## src/rtl/decimal_entry_to_binary_pkg.sv

```systemverilog
// Shared types and constants for the decimal digit entry block.
package decimal_entry_pkg;
    typedef enum logic [0:0] {
        ST_IDLE = 1'b0,
        ST_MUL  = 1'b1
    } dec_state_e;

    localparam int         DEC_BASE      = 10;
    localparam logic [3:0] MAX_DEC_DIGIT = 4'd9;
endpackage

```

## src/rtl/decimal_entry_to_binary_if.sv

```systemverilog
// Digit entry bus: keypad-side controls in, committed value and status out.
// Handshake: a digit or enter is taken on a rising edge only while digit_ready is high; clear is always taken.
interface decimal_entry_to_binary_if #(
    parameter int OUT_W = 9,
    parameter int CNT_W = 2
);
    logic             digit_valid;
    logic [3:0]       digit;
    logic             enter;
    logic             clear;
    logic             digit_ready;
    logic [OUT_W-1:0] value_out;
    logic             value_valid;
    logic [CNT_W-1:0] digit_count;
    logic             err_invalid;
    logic             err_ovf;
    logic [0:0]       dbg_state;

    modport master (
        output digit_valid, digit, enter, clear,
        input  digit_ready, value_out, value_valid, digit_count, err_invalid, err_ovf, dbg_state
    );

    modport slave (
        input  digit_valid, digit, enter, clear,
        output digit_ready, value_out, value_valid, digit_count, err_invalid, err_ovf, dbg_state
    );
endinterface

```

## src/rtl/decimal_entry_to_binary_times_ten_add.sv

```systemverilog
// Combinational acc*10 + digit using shifts and adds, widened so overflow is visible.
module times_ten_add #(
    parameter int OUT_W = 9
) (
    input  logic [OUT_W-1:0] acc_i,
    input  logic [3:0]       digit_i,
    output logic [OUT_W+3:0] sum_o
);
    logic [OUT_W+3:0] acc_w;

    assign acc_w = {4'b0000, acc_i};
    assign sum_o = (acc_w << 3) + (acc_w << 1) + {{OUT_W{1'b0}}, digit_i};
endmodule

```

## src/rtl/decimal_entry_to_binary.sv

```systemverilog
// Accumulates decimal digits MSD-first into a binary value committed on enter.
// DEC_ENTRY_TIMEOUT_EN adds an idle auto-commit after TIMEOUT_CYC cycles.
module decimal_entry_to_binary
    import decimal_entry_pkg::*;
#(
    parameter int OUT_W       = 9,
    parameter int MAX_DIGITS  = 3,
    parameter int TIMEOUT_CYC = 1000
) (
    input logic clk,
    input logic reset,
    decimal_entry_to_binary_if.slave bus
);
    localparam int         CNT_W  = $clog2(MAX_DIGITS + 1);
    localparam logic [0:0] S_IDLE = ST_IDLE;
    localparam logic [0:0] S_MUL  = ST_MUL;

    logic [0:0]       state_q, state_d;
    logic [OUT_W-1:0] acc_q, acc_d;
    logic [CNT_W-1:0] cnt_q, cnt_d;
    logic [3:0]       dig_q, dig_d;
    logic [OUT_W-1:0] val_q, val_d;
    logic             vv_q, vv_d;
    logic             einv_q, einv_d;
    logic             eovf_q, eovf_d;
    logic [OUT_W+3:0] sum;
    logic             timeout_hit;

    times_ten_add #(.OUT_W(OUT_W)) u_mul (
        .acc_i   (acc_q),
        .digit_i (dig_q),
        .sum_o   (sum)
    );

`ifdef DEC_ENTRY_TIMEOUT_EN
    localparam int TO_W = $clog2(TIMEOUT_CYC + 1);
    logic [TO_W-1:0] idle_q, idle_d;
    logic            idle_cnt_en;

    // Counting only happens while a partial entry sits untouched in IDLE.
    assign idle_cnt_en = (state_q == S_IDLE) && (cnt_q != '0) && !bus.clear
                         && !bus.enter && !bus.digit_valid;
    assign timeout_hit = idle_cnt_en && (idle_q == TO_W'(TIMEOUT_CYC - 1));
    assign idle_d      = (idle_cnt_en && !timeout_hit) ? idle_q + 1'b1 : '0;

    always_ff @(posedge clk or posedge reset) begin
        if (reset) idle_q <= '0;
        else       idle_q <= idle_d;
    end
`else
    logic unused_timeout;
    assign unused_timeout = ^TIMEOUT_CYC;
    assign timeout_hit    = 1'b0;
`endif

    always_comb begin
        state_d = state_q;
        acc_d   = acc_q;
        cnt_d   = cnt_q;
        dig_d   = dig_q;
        val_d   = val_q;
        vv_d    = 1'b0;
        einv_d  = einv_q;
        eovf_d  = eovf_q;
        if (bus.clear) begin
            state_d = S_IDLE;
            acc_d   = '0;
            cnt_d   = '0;
            einv_d  = 1'b0;
            eovf_d  = 1'b0;
        end else if (state_q == S_MUL) begin
            state_d = S_IDLE;
            if (|sum[OUT_W+3:OUT_W]) begin
                eovf_d = 1'b1;
            end else begin
                acc_d = sum[OUT_W-1:0];
                cnt_d = cnt_q + 1'b1;
            end
        end else if (bus.enter || timeout_hit) begin
            val_d = acc_q;
            vv_d  = 1'b1;
            acc_d = '0;
            cnt_d = '0;
        end else if (bus.digit_valid) begin
            if (bus.digit > MAX_DEC_DIGIT) begin
                einv_d = 1'b1;
            end else if (cnt_q == CNT_W'(MAX_DIGITS)) begin
                eovf_d = 1'b1;
            end else begin
                dig_d   = bus.digit;
                state_d = S_MUL;
            end
        end
    end

    always_ff @(posedge clk or posedge reset) begin
        if (reset) begin
            state_q <= S_IDLE;
            acc_q   <= '0;
            cnt_q   <= '0;
            dig_q   <= '0;
            val_q   <= '0;
            vv_q    <= 1'b0;
            einv_q  <= 1'b0;
            eovf_q  <= 1'b0;
        end else begin
            state_q <= state_d;
            acc_q   <= acc_d;
            cnt_q   <= cnt_d;
            dig_q   <= dig_d;
            val_q   <= val_d;
            vv_q    <= vv_d;
            einv_q  <= einv_d;
            eovf_q  <= eovf_d;
        end
    end

    assign bus.digit_ready = (state_q == S_IDLE);
    assign bus.value_out   = val_q;
    assign bus.value_valid = vv_q;
    assign bus.digit_count = cnt_q;
    assign bus.err_invalid = einv_q;
    assign bus.err_ovf     = eovf_q;
    assign bus.dbg_state   = state_q;
endmodule

```

## src/flat_wrapper.sv

```systemverilog
// flat-port wrapper written by rule: the top's interface ports become plain ports
module decimal_entry_to_binary_flat import decimal_entry_pkg::*;
#(
    parameter int OUT_W       = 9,
    parameter int MAX_DIGITS  = 3,
    parameter int TIMEOUT_CYC = 1000
)
  (clk, reset, bus_digit_valid, bus_digit, bus_enter, bus_clear, bus_digit_ready, bus_value_out, bus_value_valid, bus_digit_count, bus_err_invalid, bus_err_ovf, bus_dbg_state);
  decimal_entry_to_binary_if #(.OUT_W(OUT_W), .CNT_W((2))) bus_i ();
  input logic clk;
  input logic reset;
  input wire logic [$bits(bus_i.digit_valid)-1:0] bus_digit_valid;
  input wire logic [$bits(bus_i.digit)-1:0] bus_digit;
  input wire logic [$bits(bus_i.enter)-1:0] bus_enter;
  input wire logic [$bits(bus_i.clear)-1:0] bus_clear;
  output wire logic [$bits(bus_i.digit_ready)-1:0] bus_digit_ready;
  output wire logic [$bits(bus_i.value_out)-1:0] bus_value_out;
  output wire logic [$bits(bus_i.value_valid)-1:0] bus_value_valid;
  output wire logic [$bits(bus_i.digit_count)-1:0] bus_digit_count;
  output wire logic [$bits(bus_i.err_invalid)-1:0] bus_err_invalid;
  output wire logic [$bits(bus_i.err_ovf)-1:0] bus_err_ovf;
  output wire logic [$bits(bus_i.dbg_state)-1:0] bus_dbg_state;
  assign bus_i.digit_valid = bus_digit_valid;
  assign bus_i.digit = bus_digit;
  assign bus_i.enter = bus_enter;
  assign bus_i.clear = bus_clear;
  assign bus_digit_ready = bus_i.digit_ready;
  assign bus_value_out = bus_i.value_out;
  assign bus_value_valid = bus_i.value_valid;
  assign bus_digit_count = bus_i.digit_count;
  assign bus_err_invalid = bus_i.err_invalid;
  assign bus_err_ovf = bus_i.err_ovf;
  assign bus_dbg_state = bus_i.dbg_state;
  decimal_entry_to_binary #(.OUT_W(OUT_W), .MAX_DIGITS(MAX_DIGITS), .TIMEOUT_CYC(TIMEOUT_CYC)) u_core (.clk(clk), .reset(reset), .bus(bus_i));
endmodule
```

## config.mk

```make
export PLATFORM = ihp-sg13g2
export DESIGN_NAME = decimal_entry_to_binary_flat
export DESIGN_NICKNAME = d
export VERILOG_FILES = /design/src/rtl/decimal_entry_to_binary_pkg.sv /design/src/rtl/decimal_entry_to_binary_if.sv /design/src/rtl/decimal_entry_to_binary_times_ten_add.sv /design/src/rtl/decimal_entry_to_binary.sv /design/src/flat_wrapper.sv
export SDC_FILE = /design/constraint.sdc
export NUM_CORES = 1
export LEC_CHECK = 0
export ABC_AREA = 1
export BUFFER_PORTS_ARGS = -buffer_cell sg13g2_buf_2
export CAP_MARGIN = 20
export CELL_PAD_IN_SITES_DETAIL_PLACEMENT = 1
export CELL_PAD_IN_SITES_GLOBAL_PLACEMENT = 2
export CORE_ASPECT_RATIO = 0.8
export CORE_MARGIN = 17
export CORE_UTILIZATION = 30
export DETAILED_ROUTE_END_ITERATION = 8
export GPL_TIMING_DRIVEN = 0
export HOLD_SLACK_MARGIN = 0.06
export PLACE_DENSITY = 0.78
export REMOVE_ABC_BUFFERS = 1
export SYNTH_ARGS = -nofsm -noshare
export SYNTH_HDL_FRONTEND = slang
export SYNTH_HIERARCHICAL = 1
export SYNTH_SLANG_ARGS = --single-unit
```

## constraint.sdc

```tcl
create_clock -name clk -period 2.1 [get_ports clk]
set_input_delay 0.42 -clock clk [delete_from_list [all_inputs] [get_ports clk]]
set_output_delay 0.42 -clock clk [all_outputs]
set_load 0.02 [all_outputs]
```

==> summary.txt, run 1 <==
Outcome
  • Status: finished, final reports clean

Setup path
  • R2R Path Start: u_core/acc_q[1]
  • Critical path's slowest cell: dfrbpq_1
  • Required @ worst endpoint: 2190 ps
  • Setup CP Type: reg -> reg
  • CP Cell Sequence: xor2_1 > nor2b_2 > a21oi_2 > nor2b_2 > nand2_2 > nor3_1 > nor2_2 > nand2_2 > xnor2_1 > nor2_1 > nand2_2 > nand2b_1 > nand2_2 > buf_2 > mux2_1
  • CP Capture Type: register
  • Flop-to-flop setup slack: 230 ps
  • Crit path DAT: 1950 ps
  • Worst path top cell family by delay: simple AND/OR/NAND/NOR gates
  • Reg2Reg Depth: 15
  • Worst reg2reg path endpoint: u_core/bus.digit_count[0]
  • Crit start category: register
  • Max FO, Critical Path: 8
  • CP bufs+invs: 1
  • Most used cell, CP: nand2_2
  • Critical Path Max Stage Delay: 280 ps

Clock tree
  • Num CTS Buffers: 5
  • Post-CTS Setup Bufs: 0
  • CTS max path bufs: 2
  • TritonCTS clock tree: built
  • CTS sink count: 28
  • Post-CTS resize count: 0
  • Root Buffer: buf_4
  • CTS Hold Buffers Added: 0
  • # H-tree levels: 2
  • Clock Latency Late Sink: 200 ps
  • Worst-path clk slew: 50 ps

Pwr
  • Pwr per Cell Area: 299 nW/um^2
  • Power share of the clock group: 19.5%
  • Sequential Power Share: 72.3%
  • Worst vdd ir: 0.00307 V
  • Combinational power share: 8.2%
  • Final Power: 1.05 mW
  • Internal power: 876 uW
  • Leak Pwr: 424 nW
  • Net Sw Frac: 16.7%
  • Net Sw Power: 176 uW

Drt
  • Vias post-DR: 1400
  • Overall routed net length: 5770 um
  • Vias per cell: 5.51
  • DRC violations left: 0
  • DR WL/cell: 22.7 um
  • Iter 0 DRT Violations: 61
  • Antenna-violating nets left: 0
  • DR pass1 iterations: 3

Synthesis
  • Mux cell area share after synthesis: 5.64%
  • Post-synthesis compound-gate area fraction: 5.58%
  • Cell count after synthesis: 220
  • Main combinational cell family by area after synthesis: simple AND/OR/NAND/NOR gates
  • Post-synthesis simple-gate area fraction: 29.5%
  • Yosys warns: 5
  • Mapped Area: 3220 um^2
  • Xor/xnor share of the synthesized area: 9.92%
  • Seq/Total Area, Yosys: 42.6%
  • Yosys reg bits: 28
  • Yosys cell types: 24
  • Syn_area_per_cell: 14.6 um^2
  • Top_reg_cell synth: dfrbpq_1

Place
  • Pre-CTS setup slack: 147 ps
  • Placed inst area: 3440 um^2
  • Port bufs: 24
  • Placed cell count: 249
  • GP Congestion: 0.485
  • HPWL after detailed placement: 4610 um

Timing
  • # setup viols final: 0
  • Max-fanout violation count: 0
  • Final hold viol count: 0
  • Final Max Tran Viols: 0
  • Layout Skew: 2.76 ps
  • Worst Setup Slack, final: 232 ps
  • Relative slew slack: 90.7%
  • RSZ-0062 raised after global routing: false
  • F_max: 535 MHz
  • Final period util: 89.0%
  • Clock period minus worst slack: 1870 ps
  • Fin Setup TNS: 0 ps
  • Slew @ Worst Pin: 234 ps

Final layout
  • Design Area, Final: 3520 um^2
  • Syn-to-layout area delta: 9.47%
  • Commonest non-fill, non-tap cells in the layout: 56 x nand2_1, 26 x buf_2, 25 x dfrbpq_1
  • Fillcell total: 776
  • Share of post-route cells with drive strength above 1: 25.6%
  • Non-Filler Instances: 254
  • Number of nets in the layout: 265
  • Diodes inserted: 0
  • Most common cell after layout, fill and taps aside: nand2_1

Run
  • Max cap viols: 0

Floorplan
  • Initial Utilization: 30.8%
  • Core area: 10500 um^2
  • Full die area: 19000 um^2
  • Die Width: 150 um
  • Die height: 127 um
  • Ports: 25
  • Row count: 24
  • Tap Count: 0

Worst hold path
  • Beginning of the worst hold path: u_core/bus.err_ovf
  • Hold Crit Endpoint: u_core/bus.err_ovf
  • Tightest Hold Check Type: reg -> reg
  • Hold-critical path depth: 2

GRT
  • GRT overflow: 0
  • Antenna violations before repair: 0
  • Largest net degree at the start of global routing: 9
  • GR Util All Layers: 4.41%
  • First-pass GRT wire length: 9610 um
  • Vias in the first global route: 1617
## routing by layer
layer	vias up	GRT usage, %	routed length (um)	part of all wire [%]
Metal3	0	8.36	2990	52
Metal1	769	-	-	-
Metal4	0	0	0	0
Metal5	-	0	0	0
Metal2	631	9.37	2780	48
## tightest hold or removal path, delay by kind of cell (launching register included)
family	cells	cell delay, ps
AOI/OAI and AO/OA	1	50
buffers and inverters	1	30
DFF	1	190
## registers in the layout (all words and copies together) (netlist names)
signal	flops
u_core/acc_q	9
u_core/bus.value_out	9
u_core/dig_q	4
u_core/bus.digit_count	2
u_core/bus.dbg_state	1
u_core/bus.err_invalid	1
u_core/bus.err_ovf	1
u_core/bus.value_valid	1
## synthesized netlist by cell type (4+ instances only)
library cell   n  area [um^2]
a21oi_1        5         45.4
nor2b_2        4         50.8
nand2b_1       6         54.4
nand2_1       56          406
nor2_1        14          102
xor2_1         4         58.1
nand2_2       17          185
dfrbpq_1      28         1370
nand3_1        4         36.3
inv_1         22          120
o21ai_1       10         90.7
xnor2_1       18          261
mux2_1        10          181
## power by group through the flow
stage	clock [mW]	combinational (mW)	sequential, mW
6_report	0.205	0.0864	0.761
2_1_floorplan	0	0.0558	0.773
5_1_grt	0.232	0.0979	0.762
4_1_cts	0.213	0.0880	0.761
3_5_place_dp	0	0.0873	0.772
3_3_place_gp	0	0.0826	0.771
## kinds of logic (layout without fill, tap and decap cells)
group	after synthesis	in the layout
multiplexers	10	10
AO/OA/AOI/OAI	18	18
buffers and inverters	30	64
AND/OR/NAND/NOR	112	112
XOR/XNOR	22	22
flip-flops	28	28
## stage by stage
step	hold WS, ps	utilization, %
after floorplan	268	-
after global placement	281	32.3
after detailed placement	289	32.9
after CTS	305	33.6
after global routing	318	33.7
final	299	33.7
## cell type report
class,instances,area (um^2),area share (%)
clock buffers,5,72.6,2.06
inverters,26,156,4.43
multi-input cells,162,1630,46.3
flip-flops and latches,28,1380,39.1
repair buffers,33,287,8.14
## worst max path at each step
stage	from	end	slack [ps]	cells past startpoint
6_report	u_core/acc_q[1]	u_core/bus.digit_count[0]	230	15
5_1_grt	u_core/acc_q[4]	u_core/bus.digit_count[1]	30	18
4_1_cts	u_core/acc_q[2]	u_core/bus.digit_count[1]	130	18
3_5_place_dp	u_core/acc_q[2]	u_core/bus.digit_count[1]	150	18
3_3_place_gp	u_core/acc_q[0]	u_core/bus.digit_count[0]	200	16
2_1_floorplan	u_core/acc_q[0]	u_core/bus.digit_count[0]	460	16
No activity file was read; power rests on OpenSTA's default activity.
==> run 2: changes to the inputs <==
ABC_AREA = unset   (was 1)
PLACE_DENSITY = 0.76   (was 0.78)
==> summary.txt, run 2 <==
Timing
  • Layout Skew: 7.54 ps (was 2.76 ps)
  • Worst Setup Slack, final: -114 ps (was 232 ps)
  • F_max: 452 MHz (was 535 MHz)
  • Slew @ Worst Pin: 301 ps (was 234 ps)
  • Final period util: 105% (was 89.0%)
  • Relative slew slack: 88.0% (was 90.7%)
  • Clock period minus worst slack: 2210 ps (was 1870 ps)
  • RSZ-0062 raised after global routing: true (was false)
  • # setup viols final: 11 (was 0)
  • WHS: 312 ps (was 299 ps)
  • Final hold viol count: 0 (unchanged)
  • Final Max Tran Viols: 0 (unchanged)
  • Max-fanout violation count: 0 (unchanged)

Run
  • Max cap viols: 0 (unchanged)

Synthesis
  • Yosys reg bits: 28 (unchanged)
  • Seq/Total Area, Yosys: 33.6% (was 42.6%)
  • Syn_area_per_cell: 14.4 um^2 (was 14.6 um^2)
  • Yosys cell types: 32 (was 24)
  • Cell count after synthesis: 284 (was 220)
  • Top post-synthesis cells by count: 28 x dfrbpq_1, 26 x mux2_1, 25 x inv_1 (was 56 x nand2_1, 28 x dfrbpq_1, 22 x inv_1)
  • Mapped Area: 4080 um^2 (was 3220 um^2)
  • Synth top area share: 33.6% (was 42.6%)
  • Top post-synthesis cells by area: dfrbpq_1 34%, mux2_1 12%, xnor2_1 5.0% (was dfrbpq_1 43%, nand2_1 13%, xnor2_1 8.1%)
  • Top_reg_cell synth: dfrbpq_1 (unchanged)
  • Yosys warns: 5 (unchanged)
  • Cell taking the most area after synthesis: dfrbpq_1 (unchanged)
  • Most frequent cell after synthesis: dfrbpq_1 (was nand2_1)

Floorplan
  • Initial Utilization: 30.8% (about the same)
  • Full die area: 22700 um^2 (was 19000 um^2)
  • Ports: 25 (unchanged)
  • Die Width: 164 um (was 150 um)
  • Die height: 138 um (was 127 um)
  • Row count: 27 (was 24)
  • Core area: 13200 um^2 (was 10500 um^2)
  • Tap Count: 0 (unchanged)

Drt
  • Vias per cell: 6.25 (was 5.51)
  • DR WL/cell: 29.1 um (was 22.7 um)
  • Iter 0 DRT Violations: 137 (was 61)
  • Vias post-DR: 2337 (was 1400)
  • DR pass1 iterations: 4 (was 3)
  • DRC violations left: 0 (unchanged)
  • Antenna-violating nets left: 0 (unchanged)
  • Overall routed net length: 10900 um (was 5770 um)

Setup path
  • CP Capture Point: u_core/acc_q[2] (was u_core/bus.digit_count[0])
  • Flop-to-flop setup slack: -110 ps (was 230 ps)
  • Setup CP Type: reg -> reg (unchanged)
  • Crit start category: register (unchanged)
  • R2R Path Start: u_core/dig_q[3] (was u_core/acc_q[1])
  • Crit path DAT: 2300 ps (was 1950 ps)
  • Required @ worst endpoint: 2180 ps (was 2190 ps)
  • Worst reg2reg path endpoint: u_core/acc_q[2] (was u_core/bus.digit_count[0])
  • Max FO, Critical Path: 8 (unchanged)
  • CP Capture Type: register (unchanged)
  • Reg2Reg Depth: 14 (was 15)
  • Critical Path Source: u_core/dig_q[3] (was u_core/acc_q[1])

Clock tree
  • Clock Latency Late Sink: 200 ps (about the same)
  • Worst-path clk slew: 50 ps (about the same)
  • Root Buffer: buf_4 (unchanged)
  • # H-tree levels: 2 (unchanged)
  • CTS max path bufs: 2 (unchanged)
  • TritonCTS clock tree: built (unchanged)
  • CTS sink count: 28 (unchanged)
  • Num CTS Buffers: 5 (unchanged)

Final layout
  • Most common cell after layout, fill and taps aside: buf_1 (was nand2_1)
  • Share of post-route cells with drive strength above 1: 19.5% (was 25.6%)
  • Diodes inserted: 0 (unchanged)
  • Number of nets in the layout: 385 (was 265)
  • Commonest non-fill, non-tap cells in the layout: 57 x buf_1, 34 x buf_2, 26 x mux2_1 (was 56 x nand2_1, 26 x buf_2, 25 x dfrbpq_1)
  • Design Area, Final: 5040 um^2 (was 3520 um^2)
  • Syn-to-layout area delta: 23.6% (was 9.47%)

Outcome
  • Failing checks: negative setup slack
  • Status: finished with violations (was finished, final reports clean)

GRT
  • GR Util All Layers: 6.04% (was 4.41%)
  • GRT overflow: 0 (unchanged)
  • First-pass GRT wire length: 15900 um (was 9610 um)
  • Antenna violations before repair: 0 (unchanged)
  • Largest net degree at the start of global routing: 9 (unchanged)
  • Vias in the first global route: 2354 (was 1617)

Pwr
  • Leak Pwr: 502 nW (was 424 nW)
  • Worst vdd ir: 0.00230 V (was 0.00307 V)
  • Pwr per Cell Area: 233 nW/um^2 (was 299 nW/um^2)

Place
  • GP Congestion: 0.445 (was 0.485)
  • Pre-CTS setup slack: -849 ps (was 147 ps)
  • Port bufs: 24 (unchanged)
  • Placed inst area: 4350 um^2 (was 3440 um^2)
  • HPWL after detailed placement: 7360 um (was 4610 um)

Worst hold path
  • Tightest Hold Check Type: reg -> reg (unchanged)
run 2: changes by cell type after synthesis, moves of 16 or more:
cell	before	now
mux2_1	10	26
nor2b_1	1	19
nand2_2	17	0
nand2_1	56	14
run 2: report_power, final:
part,internal [mW],switching (mW)
clock,0.0883,0.115
combinational,0.0954,0.102
sequential,0.751,0.0203
run 2: how the worst min path moves through the flow:
stage / slack [ps] / endpoint / start / cells past startpoint
2_1_floorplan: 300 / u_core/dig_q[0] / u_core/dig_q[0] / 1
6_report: 310 / u_core/bus.err_invalid / u_core/bus.err_invalid / 2
3_5_place_dp: 300 / u_core/bus.err_invalid / u_core/bus.err_invalid / 2
4_1_cts: 310 / u_core/bus.err_invalid / u_core/bus.err_invalid / 2
5_1_grt: 330 / u_core/bus.err_invalid / u_core/bus.err_invalid / 2
3_3_place_gp: 280 / u_core/bus.err_invalid / u_core/bus.err_invalid / 2
run 2: cells by family after synthesis:
group	count (synthesis)	share of synthesized area, %
compound gates	56	14.2
simple gates	109	24.8
xor+xnor	21	7.48
buf+inv	44	8.32
mux	26	11.6
flops	28	33.6
run 2: worst max-delay path, cell delays in order, from the launching register on:
cell and delay, ps:
dfrbpq_1 240, buf_2 130, xnor2_1 160, and2_1 150
a21oi_2 100, a221oi_1 140, buf_2 140, a221oi_1 110
buf_1 100, and3_1 80, or4_1 220, nor4_2 180
nand2_2 100, buf_8 110, mux2_1 140
run 2: metrics by stage:
stage                     power (mW)  instances  utilization [%]  setup TNS, ps
final                           1.17        374             38.1          -1090
after global routing            1.21        374             38.1          -2330
after CTS                       1.14        361             36.4              0
after detailed placement       0.930        324             32.9          -8810
after global placement         0.914        290             31.0          -7980
after floorplan                0.872        266                -           -513
run 2: cell type report:
class,count,area (um^2)
clock buffers,5,72.6
multi-input cells,212,2410
repair buffers,103,1020
flip-flops and latches,28,1380
inverters,26,156
fillers,980,8190
run 2: per-layer routing:
| layer | GRT usage [%] | wire, um | up-vias | share of wire, % |
|---|---|---|---|---|
| Metal1 | - | - | 1182 | - |
| Metal5 | 0 | 0 | - | 0 |
| Metal4 | 0 | 152 | 0 | 1.4 |
| Metal2 | 15.0 | 6130 | 1110 | 56 |
| Metal3 | 9.65 | 4610 | 45 | 42 |
run 2: repair_timing:
| item | in CTS | in global routing |
|---|---|---|
| gates resized for setup | 38 | 20 |
| setup buffers | 32 | 15 |
| endpoints found under the setup margin | 12 | 12 |
| pin swaps | 14 | 10 |
| hold buffers | 0 | 0 |
